File: src/rtl/sram_master_pkg.sv
// sram_master_pkg: shared FSM state type, default geometry and command
// direction encodings for sram_stream_master and its read-return FIFO.
package sram_master_pkg;

    localparam int DEF_ADDR_W = 15;
    localparam int DEF_DATA_W = 16;
    localparam int DEF_RD_LAT = 1;

    localparam logic CMD_DIR_READ  = 1'b0;
    localparam logic CMD_DIR_WRITE = 1'b1;

    typedef enum logic [2:0] {
        ST_IDLE  = 3'd0,
        ST_READ  = 3'd1,
        ST_WRITE = 3'd2,
        ST_DRAIN = 3'd3,
        ST_DONE  = 3'd4
    } state_e;

endpackage

File: src/rtl/sram_rd_fifo.sv
// sram_rd_fifo: synchronous show-ahead FIFO holding SRAM read returns.
// pop_data always presents the oldest entry; count reports occupancy.
// Pushes into a full FIFO and pops from an empty one are ignored.
module sram_rd_fifo #(
    parameter int DATA_W = 16,
    parameter int DEPTH  = 4
) (
    input  logic                     clk,
    input  logic                     reset,
    input  logic                     push,
    input  logic [DATA_W-1:0]        push_data,
    input  logic                     pop,
    output logic [DATA_W-1:0]        pop_data,
    output logic                     empty,
    output logic [$clog2(DEPTH):0]   count
);
    localparam int AW = $clog2(DEPTH);
    localparam int CW = AW + 1;

    logic [DATA_W-1:0] mem_q [DEPTH];
    logic [AW-1:0]     wr_ptr_q;
    logic [AW-1:0]     rd_ptr_q;
    logic [CW-1:0]     count_q;
    logic              push_ok_s;
    logic              pop_ok_s;

    assign push_ok_s = push && (count_q != CW'(DEPTH));
    assign pop_ok_s  = pop && (count_q != CW'(0));

    // Data storage; contents need no reset because the pointers qualify them.
    always_ff @(posedge clk) begin
        if (push_ok_s) begin
            mem_q[wr_ptr_q] <= push_data;
        end
    end

    // Pointer and occupancy bookkeeping; power-of-two depth lets pointers wrap.
    always_ff @(posedge clk or posedge reset) begin
        if (reset) begin
            wr_ptr_q <= '0;
            rd_ptr_q <= '0;
            count_q  <= '0;
        end else begin
            if (push_ok_s) begin
                wr_ptr_q <= wr_ptr_q + AW'(1);
            end
            if (pop_ok_s) begin
                rd_ptr_q <= rd_ptr_q + AW'(1);
            end
            if (push_ok_s && !pop_ok_s) begin
                count_q <= count_q + CW'(1);
            end else if (!push_ok_s && pop_ok_s) begin
                count_q <= count_q - CW'(1);
            end
        end
    end

    assign pop_data = mem_q[rd_ptr_q];
    assign empty    = (count_q == CW'(0));
    assign count    = count_q;

endmodule

File: src/rtl/sram_stream_master.sv
// sram_stream_master: turns read/write commands into single-word SRAM
// accesses with streaming read-return and write-data ports.
// Optional write path: define SRAM_STREAM_MASTER_WRITE_EN. Without it,
// write commands finish immediately with a done pulse and no SRAM access.
module sram_stream_master
    import sram_master_pkg::*;
#(
    parameter int ADDR_W     = DEF_ADDR_W,
    parameter int DATA_W     = DEF_DATA_W,
    parameter int RD_LAT     = DEF_RD_LAT,
    parameter int FIFO_DEPTH = 4
) (
    input  logic                  clk,
    input  logic                  reset,
    input  logic                  cmd_valid,
    output logic                  cmd_ready,
    input  logic                  cmd_dir,
    input  logic [ADDR_W-1:0]     cmd_addr,
    input  logic [15:0]           cmd_len,
    output logic                  rd_valid,
    input  logic                  rd_ready,
    output logic [DATA_W-1:0]     rd_data,
    input  logic                  wr_valid,
    output logic                  wr_ready,
    input  logic [DATA_W-1:0]     wr_data,
    output logic                  busy,
    output logic                  done,
    output logic [ADDR_W-1:0]     sram_address,
    output logic                  sram_chipselect,
    output logic                  sram_write,
    output logic [DATA_W-1:0]     sram_writedata,
    output logic [DATA_W/8-1:0]   sram_byteenable,
    output logic                  sram_clken,
    input  logic [DATA_W-1:0]     sram_readdata
);
    localparam int BE_W = DATA_W / 8;
    localparam int FCW  = $clog2(FIFO_DEPTH) + 1;
    localparam int CW   = FCW + 1;

    state_e              state_q;
    logic [ADDR_W-1:0]   addr_q;
    logic [15:0]         rem_q;
    logic                cmd_ready_q;
    logic                busy_q;
    logic                done_q;
    logic                wr_ready_q;
    logic [RD_LAT-1:0]   vld_q;
    logic [RD_LAT-1:0]   vld_d;

    logic [CW-1:0]       outstanding_s;
    logic [FCW-1:0]      fifo_count_s;
    logic                fifo_empty_s;
    logic                rd_issue_s;
    logic                wr_issue_s;
    logic                push_s;
    logic                pop_s;
    logic                drained_s;

    // Count reads issued whose data has not yet reached the FIFO.
    always_comb begin
        outstanding_s = CW'(0);
        for (int i = 0; i < RD_LAT; i++) begin
            outstanding_s = outstanding_s + CW'(vld_q[i]);
        end
    end

    // A read only issues if a FIFO slot is guaranteed for its return.
    assign rd_issue_s = (state_q == ST_READ) && (rem_q != 16'd0) &&
                        ((outstanding_s + CW'(fifo_count_s)) < CW'(FIFO_DEPTH));

    assign push_s = vld_q[RD_LAT-1];
    assign pop_s  = !fifo_empty_s && rd_ready;

    // Leaving DRAIN on the cycle of the final pop gives done one cycle later.
    assign drained_s = (outstanding_s == CW'(0)) &&
                       ((fifo_count_s == FCW'(0)) ||
                        ((fifo_count_s == FCW'(1)) && pop_s));

    // Next value of the read-return shift register: one stage per latency cycle.
    always_comb begin
        vld_d    = '0;
        vld_d[0] = rd_issue_s;
        for (int i = 1; i < RD_LAT; i++) begin
            vld_d[i] = vld_q[i-1];
        end
    end

    // Read-return valid shift register; cleared by reset to drop in-flight reads.
    always_ff @(posedge clk or posedge reset) begin
        if (reset) begin
            vld_q <= '0;
        end else begin
            vld_q <= vld_d;
        end
    end

    sram_rd_fifo #(
        .DATA_W (DATA_W),
        .DEPTH  (FIFO_DEPTH)
    ) u_rd_fifo (
        .clk       (clk),
        .reset     (reset),
        .push      (push_s),
        .push_data (sram_readdata),
        .pop       (pop_s),
        .pop_data  (rd_data),
        .empty     (fifo_empty_s),
        .count     (fifo_count_s)
    );

    // Command FSM with registered handshake/status outputs and address/length counters.
    always_ff @(posedge clk or posedge reset) begin
        if (reset) begin
            state_q     <= ST_IDLE;
            addr_q      <= '0;
            rem_q       <= 16'd0;
            cmd_ready_q <= 1'b1;
            busy_q      <= 1'b0;
            done_q      <= 1'b0;
            wr_ready_q  <= 1'b0;
        end else begin
            case (state_q)
                ST_IDLE: begin
                    if (cmd_valid) begin
                        addr_q      <= cmd_addr;
                        rem_q       <= cmd_len;
                        cmd_ready_q <= 1'b0;
                        busy_q      <= 1'b1;
                        if (cmd_len == 16'd0) begin
                            state_q <= ST_DONE;
                            done_q  <= 1'b1;
                        end else if (cmd_dir == CMD_DIR_READ) begin
                            state_q <= ST_READ;
                        end else begin
`ifdef SRAM_STREAM_MASTER_WRITE_EN
                            state_q    <= ST_WRITE;
                            wr_ready_q <= 1'b1;
`else
                            state_q <= ST_DONE;
                            done_q  <= 1'b1;
`endif
                        end
                    end
                end
                ST_READ: begin
                    if (rd_issue_s) begin
                        addr_q <= addr_q + ADDR_W'(1);
                        rem_q  <= rem_q - 16'd1;
                        if (rem_q == 16'd1) begin
                            state_q <= ST_DRAIN;
                        end
                    end
                end
                ST_DRAIN: begin
                    if (drained_s) begin
                        state_q <= ST_DONE;
                        done_q  <= 1'b1;
                    end
                end
                ST_WRITE: begin
`ifdef SRAM_STREAM_MASTER_WRITE_EN
                    if (wr_issue_s) begin
                        addr_q <= addr_q + ADDR_W'(1);
                        rem_q  <= rem_q - 16'd1;
                        if (rem_q == 16'd1) begin
                            state_q    <= ST_DONE;
                            done_q     <= 1'b1;
                            wr_ready_q <= 1'b0;
                        end
                    end
`else
                    state_q     <= ST_IDLE;
                    cmd_ready_q <= 1'b1;
                    busy_q      <= 1'b0;
`endif
                end
                ST_DONE: begin
                    state_q     <= ST_IDLE;
                    done_q      <= 1'b0;
                    busy_q      <= 1'b0;
                    cmd_ready_q <= 1'b1;
                end
                default: begin
                    state_q     <= ST_IDLE;
                    done_q      <= 1'b0;
                    busy_q      <= 1'b0;
                    cmd_ready_q <= 1'b1;
                    wr_ready_q  <= 1'b0;
                end
            endcase
        end
    end

`ifdef SRAM_STREAM_MASTER_WRITE_EN
    assign wr_issue_s     = wr_valid && wr_ready_q;
    assign wr_ready       = wr_ready_q;
    assign sram_write     = wr_issue_s;
    assign sram_writedata = wr_issue_s ? wr_data : {DATA_W{1'b0}};
`else
    logic unused_wr_s;
    assign unused_wr_s    = ^{wr_valid, wr_data, wr_ready_q};
    assign wr_issue_s     = 1'b0;
    assign wr_ready       = 1'b0;
    assign sram_write     = 1'b0;
    assign sram_writedata = {DATA_W{1'b0}};
`endif

    assign cmd_ready       = cmd_ready_q;
    assign busy            = busy_q;
    assign done            = done_q;
    assign rd_valid        = !fifo_empty_s;
    assign sram_address    = addr_q;
    assign sram_clken      = 1'b1;
    assign sram_chipselect = rd_issue_s || wr_issue_s;
    assign sram_byteenable = sram_chipselect ? {BE_W{1'b1}} : {BE_W{1'b0}};

endmodule
File: config.mk
export PLATFORM = ihp-sg13g2
export DESIGN_NAME = sram_stream_master
export DESIGN_NICKNAME = d
export VERILOG_FILES = /design/src/rtl/sram_master_pkg.sv /design/src/rtl/sram_rd_fifo.sv /design/src/rtl/sram_stream_master.sv
export SDC_FILE = /design/constraint.sdc
export NUM_CORES = 1
export LEC_CHECK = 0
export ABC_CLOCK_PERIOD_IN_PS = 2800
export BUFFER_PORTS_ARGS = -buffer_cell sg13g2_buf_2
export CAP_MARGIN = 10
export CORE_ASPECT_RATIO = 1.25
export CORE_MARGIN = 20
export CORE_UTILIZATION = 25
export CTS_CLUSTER_SIZE = 7
export DETAILED_ROUTE_END_ITERATION = 8
export HOLD_SLACK_MARGIN = 0.02
export PLACE_DENSITY = 0.48
export SYNTH_ARGS = -nofsm -noshare
export SYNTH_HDL_FRONTEND = slang
export SYNTH_SLANG_ARGS = --single-unit
File: constraint.sdc
create_clock -name clk -period 2.8 [get_ports clk]
set_input_delay 0.14 -clock clk [delete_from_list [all_inputs] [get_ports clk]]
set_output_delay 0.14 -clock clk [all_outputs]
set_load 0.005 [all_outputs]
# Word level (Yosys, flattened, before mapping)
# Memory sizes are Yosys's and may differ from the RTL's.
# Cells that the tools add are included.
[word_totals]
regBits = 45
mem_bits_rw = 64
input_bits = 69
out_inout_bits = 57
wordCells = 86
memories = 1
[classes]
addsub = 7
n_lt_le_gt_ge = 1
eq_ne = 11
n_mux = 27
bitwise = 2
n_reduce_logical = 27
[mem_list]
columns = ["name", "words", "word_bits", "read_ports", "rd_ports_with_merged_regs", "write_ports", "line", "source"]
rows = [
  ["u_rd_fifo.mem_q", 4, 16, 1, 0, 1, "sram_rd_fifo.sv:20", "logic [DATA_W-1:0] mem_q [DEPTH];"],
]
[op_table]
columns = ["cell", "n"]
rows = [
  ["16-bit 2-to-1 mux", 2],
  ["16-bit case mux with 2 select lines", 1],
  ["15-bit 2-to-1 mux", 2],
  ["15-bit case mux with 2 select lines", 1],
  ["3-bit 2-to-1 mux", 8],
  ["16-bit by 1-bit equality test with 1-bit output (second input constant)", 1],
  ["16-bit zero test", 1],
  ["16-bit nonzero test", 1],
  ["16-bit by 1-bit subtractor with 16-bit output (second input constant)", 1],
  ["15-bit by 1-bit adder with 15-bit output (second input constant)", 1],
  ["1-bit logical AND", 9],
  ["3-bit case mux with 3 select lines", 1],
  ["1-bit 2-to-1 mux", 8],
  ["4-bit AND reduction", 2],
  ["3-bit by 1-bit equality test with 1-bit output (second input constant)", 2],
  ["3-bit by 2-bit equality test with 1-bit output (second input constant)", 2],
  ["3-bit zero test", 2],
  ["2-bit != test (second input constant)", 3],
  ["3-bit != test (second input constant)", 2],
  ["1-bit by 3-bit adder with 4-bit output", 1],
  ["2-bit by 1-bit adder with 2-bit output (second input constant)", 2],
  ["4-bit zero test", 1],
  ["4-bit by 3-bit less-than comparator with 1-bit output (second input constant)", 1],
  ["1-bit case mux with 2 select lines", 2],
  ["13 further kinds", 18],
]

# Longest topological paths before layout
# Gate-level depths: netlist of run 1.
[logic_depth]
depth_word = 8
depth_mapped = 8
depth_no_buf = 5

# Hierarchy
# From an unflattened synthesis of run 1, not the netlist that was laid out.
[unflattened]
cells_unflattened = 545
area_unflattened_um2 = 10680.9
[by_module_without_submodules]
columns = ["module", "instances", "cells_each", "area_per_inst_um2"]
rows = [
  ["sram_rd_fifo", 1, 203, 5965.7],
  ["sram_stream_master", 1, 342, 4715.1],
]

# Worst setup path after synthesis of run 1
# OpenSTA, ideal clock, no wires.
[synth_path]
path_kind = "register to register"
startpoint = "register rem_q[1]"
endpoint = "register addr_q[2] (netlist: sram_address[2])"
setup_time_ps = 121
t_arrival_ps = 1067
required_time_ps = 2679
setup_slack_ps = 1612
path_stages_with_launch = 9
n_path_buf = 3
synth_period_minus_slack_ps = 1188
cell_sequence = "dfrbpq_1 or3_1 buf_4 nor4_2 a22oi_1 buf_4 buf_8 a22oi_1 nand2b_1"
[synth_via]
elab_chain_len = 5
[synth_lines]
columns = ["element", "line", "source"]
rows = [
  ["start, declared", "sram_stream_master.sv:42", "logic [15:0] rem_q;"],
  ["start signal, assigned", "sram_stream_master.sv:126", "rem_q <= cmd_len;"],
  ["start signal, assigned", "sram_stream_master.sv:148", "rem_q <= rem_q - 16'd1;"],
  ["16-bit nonzero test", "sram_stream_master.sv:68", "assign rd_issue_s = (state_q == ST_READ) && (rem_q != 16'd0) &&"],
  ["1-bit logical AND (2 in a row)", "sram_stream_master.sv:68", ""],
  ["2-bit != test (no line)", "n/a", ""],
  ["3-bit AND reduction (no line)", "n/a", ""],
  ["end signal, assigned", "sram_stream_master.sv:125", "addr_q <= cmd_addr;"],
  ["end signal, assigned", "sram_stream_master.sv:147", "addr_q <= addr_q + ADDR_W'(1);"],
  ["end, declared", "sram_stream_master.sv:41", "logic [ADDR_W-1:0] addr_q;"],
]
# Every way passes these cells.
# A chain may end at the register's enable or synchronous reset.

# Worst setup path in the final report of run 1
# Same ends and word-level chain as after synthesis.

==> metrics.txt, run 1 <==
Pre-antenna DRT Iters 4; status finished with violations; Inserted Clock Buffers 17; setup violators final 0; CTS Root Cell buf_8; Rel. slew slack 0.842; CP peak stage delay 330 ps; path type of the worst min-delay path in -> reg; drt total wl 20600 um; synth warn 1; Required @ worst endpoint slightly below 3000 ps; final layout net count about 760; initial antenna violation count 0; Taps Inserted 0; DR vias ~4.2k; sequential area share after synthesis 0.526; clk_skew about 4.7 ps; maximum root-to-sink buffer count 2; clock network latency to the later pin of the worst-skew pair 300 ps; Clock Sinks 109; die area 58400 um2; Leakage ~1800 nW; CTS H-tree lvls 4; die height 265 um; Post-Synthesis Cell Area between 10000 and 15000 um2; Routed wire per std cell ~30 um; worst-margin pin slew 396 ps; residual overflow from global routing 0; most used cell, CP buf_1; Gate Count Post-Synth 513; min Tclk post-route approximately 1800 ps; hpwl dp 16100 um; total negative setup slack 0 ps; # DRC 0; Metal2 WL around 10000 um; first-pass GRT wire length 31900 um; routability cong. approximately 0.54; pwr/cell area ~600 nW/um2; Critical Path End Type flip-flop; largest net degree at the start of global routing 17; Slowest cell on crit path nor4_2; critical setup path kind reg -> reg; setup bufs post-CTS 0; Worst-path clk slew 30 ps; max-fanout violation count 1; #FFs+latches synth roughly 110; fin. max-slew vios 0; ant diodes 0; CP arrival around 2000 ps; RSZ-0062 raised after global routing false; Final period util 0.651; CTS tree built; Crit Path Max Fanout 8; DP Cell Count about 660; fmax 548 MHz; Max rail drop VDD around 7.2 mV; initial core utilization 0.257; # IOs 126; Total GRT Usage 0.0484; vias in the first global route between 4k and 5k; Metal3 wire len between 9000 and 10000 um; final cell count without fillers approximately 700; FP Rows 58; Metal4 routed WL 435 um; CP Cell Sequence or3_1 > nor4_2 > a22oi_1 > buf_1 > buf_2 > buf_1 > a21oi_1 > nand2b_1; final hold violation count 0; area of the core 39500 um2; Port Buffer Count 89; Area growth syn-to-layout 19.1%; antenna-violating nets left 0; layout cell share with drive strength beyond 1 0.163; chip width 220 um; First DRT Iteration DRCs roughly 180; Worst setup SP type flip-flop; Avg Cell Area, Syn just under 20 um2; post-synth cell types 35; Vias per Instance roughly 6; MaxCap Viol Count 0; failing checks max-fanout violations; hold buffer count at cts 3; PostCTS Resize Cnt 0
[where the power goes]
| group | switching (W) | internal (W) | total, W |
|---|---|---|---|
| logic | 0.00112 | 0.00128 | 0.00240 |
| clock network | 0.000447 | 0.000858 | 0.00131 |
| registers | 0.000355 | 0.00319 | 0.00355 |
[metrics by stage]
| step | utilization | setup slack, ps | power [W] | instance area [um2] | hold slack [ps] |
|---|---|---|---|---|---|
| floorplan | - | 1610 | 0.00530 | 10700 | 253 |
| global placement | 0.286 | 1020 | 0.00594 | 11300 | 289 |
| detailed placement | 0.286 | 990 | 0.00599 | 11300 | 289 |
| CTS | 0.306 | 964 | 0.00734 | 12100 | 21.9 |
| global route | 0.306 | 790 | 0.00769 | 12100 | 23.8 |
| finish | 0.306 | 977 | 0.00725 | 12100 | 31.7 |
[metal layers]
metal | track usage | part of all wire
Metal2 | 0.116 | 0.51
Metal3 | 0.0811 | 0.47
Metal4 | 0 | 0.021
Metal5 | 0 | 0
[state kept, by name, indices dropped and copies added (netlist names)]
register            cells
u_rd_fifo.wr_ptr_q      2
done                    1
cmd_ready               1
state_q                 3
u_rd_fifo.count         3
busy                    1
push_s                  1
u_rd_fifo.mem_q        64
sram_address           15
rem_q                  16
u_rd_fifo.rd_ptr_q      2
[cells by family after synthesis]
family                    share of synthesized area
and+or+nand+nor                               0.120
DFF                                           0.526
AOI/OAI and AO/OA                            0.0941
buffers and inverters                        0.0700
muxes                                         0.180
xor gates and xnor gates                    0.00858
other                                       0.00143
[layout by cell type, fill, tap and decap left out, drive strengths merged, types with 3 or more instances in the layout]
master / instances
nand2: 16
a22oi: 15
xnor2: 4
tielo: 18
nor3: 12
dfrbpq: 109
buf: 145
or4: 3
nand3: 21
or2: 4
nor2: 22
dlygate4sd3: 3
inv: 30
nand3b: 3
mux4: 16
nand2b: 15
a21oi: 40
tiehi: 65
mux2: 67
nor4: 12
a21o: 8
o21ai: 35
nand4: 7
and4: 3
or3: 3
and2: 6
[path summary, 6_finish.rpt]
path | start | endpoint | slack, ps | cells after the start
setup reg to reg | rem_q[1] | sram_address[2] | 980 | 8
hold reg to reg | done | done | 300 | 2
setup / recovery | rem_q[1] | sram_address[2] | 980 | 8
min in group asynchronous | reset | sram_address[9] | 160 | 2
max in group asynchronous | reset | rem_q[3] | 1870 | 5
hold / removal | cmd_len[2] | rem_q[2] | 30 | 3
[cells in the mapped netlist]
cell type  count  area, um2
dfrbpq_1     109       5340
mux2_1        67       1220
a21oi_1       38        345
buf_1         35        254
o21ai_1       35        318
inv_1         26        142
nand3_1       21        191
nor2_1        21        152
mux4_1        16        610
nand2_1       16        116
a22oi_1       15        163
nand2b_1      15        136
buf_2         12        109
nor3_1        12        109
nor4_1        11        120
a21o_1         8        102
buf_4          7        102
nand4_1        7       76.2
and2_1         6       54.4
buf_8          4       94.3
or2_1          4       36.3
xnor2_1        4       58.1
and4_1         3       43.5
nand3b_1       3       38.1
or3_1          3       38.1
or4_1          3       43.5
a21oi_2        2       29.0
and3_1         2       25.4
xor2_1         2       29.0
inv_4          1       10.9
nor2_2         1       10.9
nor2b_1        1       9.07
nor4_2         1       21.8
tiehi          1       7.26
tielo          1       7.26
[worst max-delay path, delay by kind of cell, from the launching register on]
family,cells,cell delay (ps)
AND/OR/NAND/NOR,3,680
buffers and inverters,3,460
AO/OA/AOI/OAI,2,360
flip-flops,1,210
[layout make-up]
class	instances	area, um2
Clock buffer	17	749
Clock inverter	3	16.3
Fill cell	2604	27400
Inverter	27	152
Multi-Input combinational cell	317	4090
Sequential cell	109	5340
Tie cell	83	602
Timing Repair Buffer	131	1140
Power figures use the tool's default switching activity.
==> run 2: changes to the inputs <==
- ABC_AREA: not set -> 1
- ABC_CLOCK_PERIOD_IN_PS: 2800 -> 1500
- PLACE_DENSITY: 0.48 -> 0.5
- clock period: 2.8 -> 1.5 ns (I/O delays scaled with it)
==> metrics.txt, run 2 <==
#FFs+latches synth approximately 110; Int Pwr 0.00972 W; largest net degree at the start of global routing 17; fmax a little under 700 MHz; Vias per Instance 5.15; pwr/cell area just over 1000 nW/um2; CTS H-tree lvls 4; CTS tree built; ys flop type dfrbpq_1; Hold Slack around 41 ps; layout cell share with drive strength beyond 1 0.163; area of the core a little under 40000 um2; post-synth cell types 29; residual overflow from global routing 0; clock network power share 0.180; Leakage 1700 nW; First DRT Iteration DRCs ~130; Avg Cell Area, Syn between 10 and 15 um2; initial core utilization 0.257; FP Rows between 50 and 60; CP Cell Sequence nor2_2 > nand2_2 > nor2_2 > nand2_2 > inv_2 > nand2_2 > o21ai_1 > nor2_2 > nor2_2 > nor2_2 > buf_8 > buf_1 > buf_1 > a21oi_2; max-fanout violation count 1; status finished with violations; fin. max-slew vios 0; Max rail drop VDD about 14 mV; Largest register FFs 64; # IOs 126; Final period util 0.976; min Tclk post-route 1460 ps; Setup WS pre-CTS 9.78 ps; die area slightly below 60000 um2; vias in the first global route 5327; CP peak stage delay 190 ps; area leader, netlist dfrbpq_1; Total GRT Usage 0.0504; antenna-violating nets left 0; Metal3 wire len ~10000 um; drt total wl between 20000 and 25000 um; final layout net count between 1k and 1.5k; die height around 270 um; critical setup path kind reg -> reg; ant diodes 0; clock network latency to the later pin of the worst-skew pair between 300 and 400 ps; Inserted Clock Buffers 17; Worst Path Buf+Inv 4; CP arrival around 1600 ps; Taps Inserted 0; synth warn 1; Worst-path clk slew about 30 ps; path type of the worst min-delay path in -> reg; Worst setup SP type flip-flop; Sw Share 0.291; chip width between 200 and 250 um; Slowest cell on crit path dfrbpq_2; initial antenna violation count 0; Metal4 routed WL 186 um; worst-margin pin slew approximately 290 ps; sequential area share after synthesis 0.526; setup violators final 0; commonest non-fill, non-tap cells in the layout nand2_1, dfrbpq_1, buf_2, o21ai_1, buf_1; clk_skew 15.6 ps; final hold violation count 0; Pwr Total around 0.014 W; combinational share of power 0.345; Post-Synthesis Cell Area 10200 um2; Routed wire per std cell around 22 um; Pre-antenna DRT Iters 4; commonest non-fill, non-tap cell in the layout nand2_1; failing checks max-fanout violations; Clock Sinks approximately 110; Metal2 WL 11300 um; MaxCap Viol Count 0; Rel. slew slack 0.886; most common cell in the netlist nand2_1; final worst slack ~36 ps; routability cong. approximately 0.55; first-pass GRT wire length 33700 um; Required @ worst endpoint 1680 ps; CTS Root Cell buf_8; commonest cells in the synthesized netlist nand2_1, dfrbpq_1, o21ai_1; synth top area cells dfrbpq_1, nand2_1, o21ai_1, a21oi_1, inv_1; # DRC 0; most used cell, CP nor2_2; Largest Register u_rd_fifo.mem_q; maximum root-to-sink buffer count 2; Gate Count Post-Synth approximately 690; DR vias just under 5k; RSZ-0062 raised after global routing true; Reg power frac 0.475; Yosys top cell area share 0.526; Area growth syn-to-layout 31.3%; Port Buffer Count 89; Net Sw Power between 0.003 and 0.004 W; cell family with most CP delay simple AND/OR/NAND/NOR gates; Crit Path Max Fanout 8; hpwl dp about 17000 um; Critical Path End Type flip-flop
-- run 2: cell types whose count changed after synthesis, sizes merged, moves of 6 or more --
cell	before	now
nor2	22	49
and2	6	0
mux2	67	5
a21oi	40	65
nand2b	15	5
nor3	12	6
o21ai	35	96
inv	27	74
a22oi	15	23
nor4	12	6
mux4	16	0
nand2	16	149
-- run 2: tightest hold or removal path: cells and delay by family --
kind                   cells  cell delay (ps)
buffers and inverters      1               60
and+or+nand+nor            3              170
-- run 2: path summary, 6_finish.rpt --
kind	startpoint	cells past startpoint	slack, ps	end
max	rem_q[1]	14	40	rem_q[13]
min	cmd_addr[9]	4	40	sram_address[9]
max reg2reg	rem_q[1]	14	40	rem_q[13]
min reg2reg	u_rd_fifo.wr_ptr_q[0]	1	280	u_rd_fifo.wr_ptr_q[0]
max in group asynchronous	reset	4	1010	u_rd_fifo.rd_ptr_q[1]
min in group asynchronous	reset	2	170	rem_q[13]
-- run 2: final cells by class --
cell class / count / area (um2)
Clock buffer: 17 / 749
Clock inverter: 3 / 16.3
Fill cell: 2626 / 26100
Inverter: 74 / 410
Multi-Input combinational cell: 446 / 3980
Sequential cell: 109 / 5340
Tie cell: 83 / 602
Timing Repair Buffer: 225 / 2230
-- run 2: timing repair --
action	in CTS	in global routing
endpoints found under the hold margin	71	0
gates resized for setup	1	18
cloned	0	0
hold buffers	31	0
endpoints found under the setup margin	3	34
pin swaps	1	8
setup buffers	6	16
-- run 2: layer usage --
metal	vias to the layer above	share of wire	track usage
Metal5	-	0	0
Metal4	0	0.0086	0
Metal3	40	0.47	0.0854
Metal2	2102	0.53	0.120
Metal1	2789	-	-
-- run 2: cell families (layout without fill, tap and decap cells) --
family | after synthesis | in the layout | synth area share
simple gates | 244 | 244 | 0.192
compound gates | 188 | 188 | 0.173
buf+inv | 130 | 319 | 0.0859
flops | 109 | 109 | 0.526
xor+xnor | 9 | 9 | 0.0129
mux | 5 | 5 | 0.00893
other cells | 2 | 83 | 0.00143
-- run 2: power groups by stage --
| stage | sequential [W] | clock (W) | combinational (W) |
|---|---|---|---|
| floorplan | 0.00641 | 0 | 0.00288 |
| global placement | 0.00653 | 0 | 0.00448 |
| global route | 0.00663 | 0.00266 | 0.00540 |
| CTS | 0.00652 | 0.00255 | 0.00461 |
| finish | 0.00651 | 0.00247 | 0.00473 |
| detailed placement | 0.00655 | 0 | 0.00450 |
-- run 2: stage by stage --
| stage | utilization | instance area, um2 | cells | TNS [ps] |
|---|---|---|---|---|
| 2_1_floorplan | - | 10700 | 768 | 0 |
| 3_3_place_gp | 0.300 | 11800 | 885 | 0 |
| 3_5_place_dp | 0.300 | 11800 | 885 | 0 |
| 4_1_cts | 0.333 | 13100 | 942 | 0 |
| 5_1_grt | 0.338 | 13300 | 957 | -967 |
| 6_report | 0.338 | 13300 | 957 | 0 |
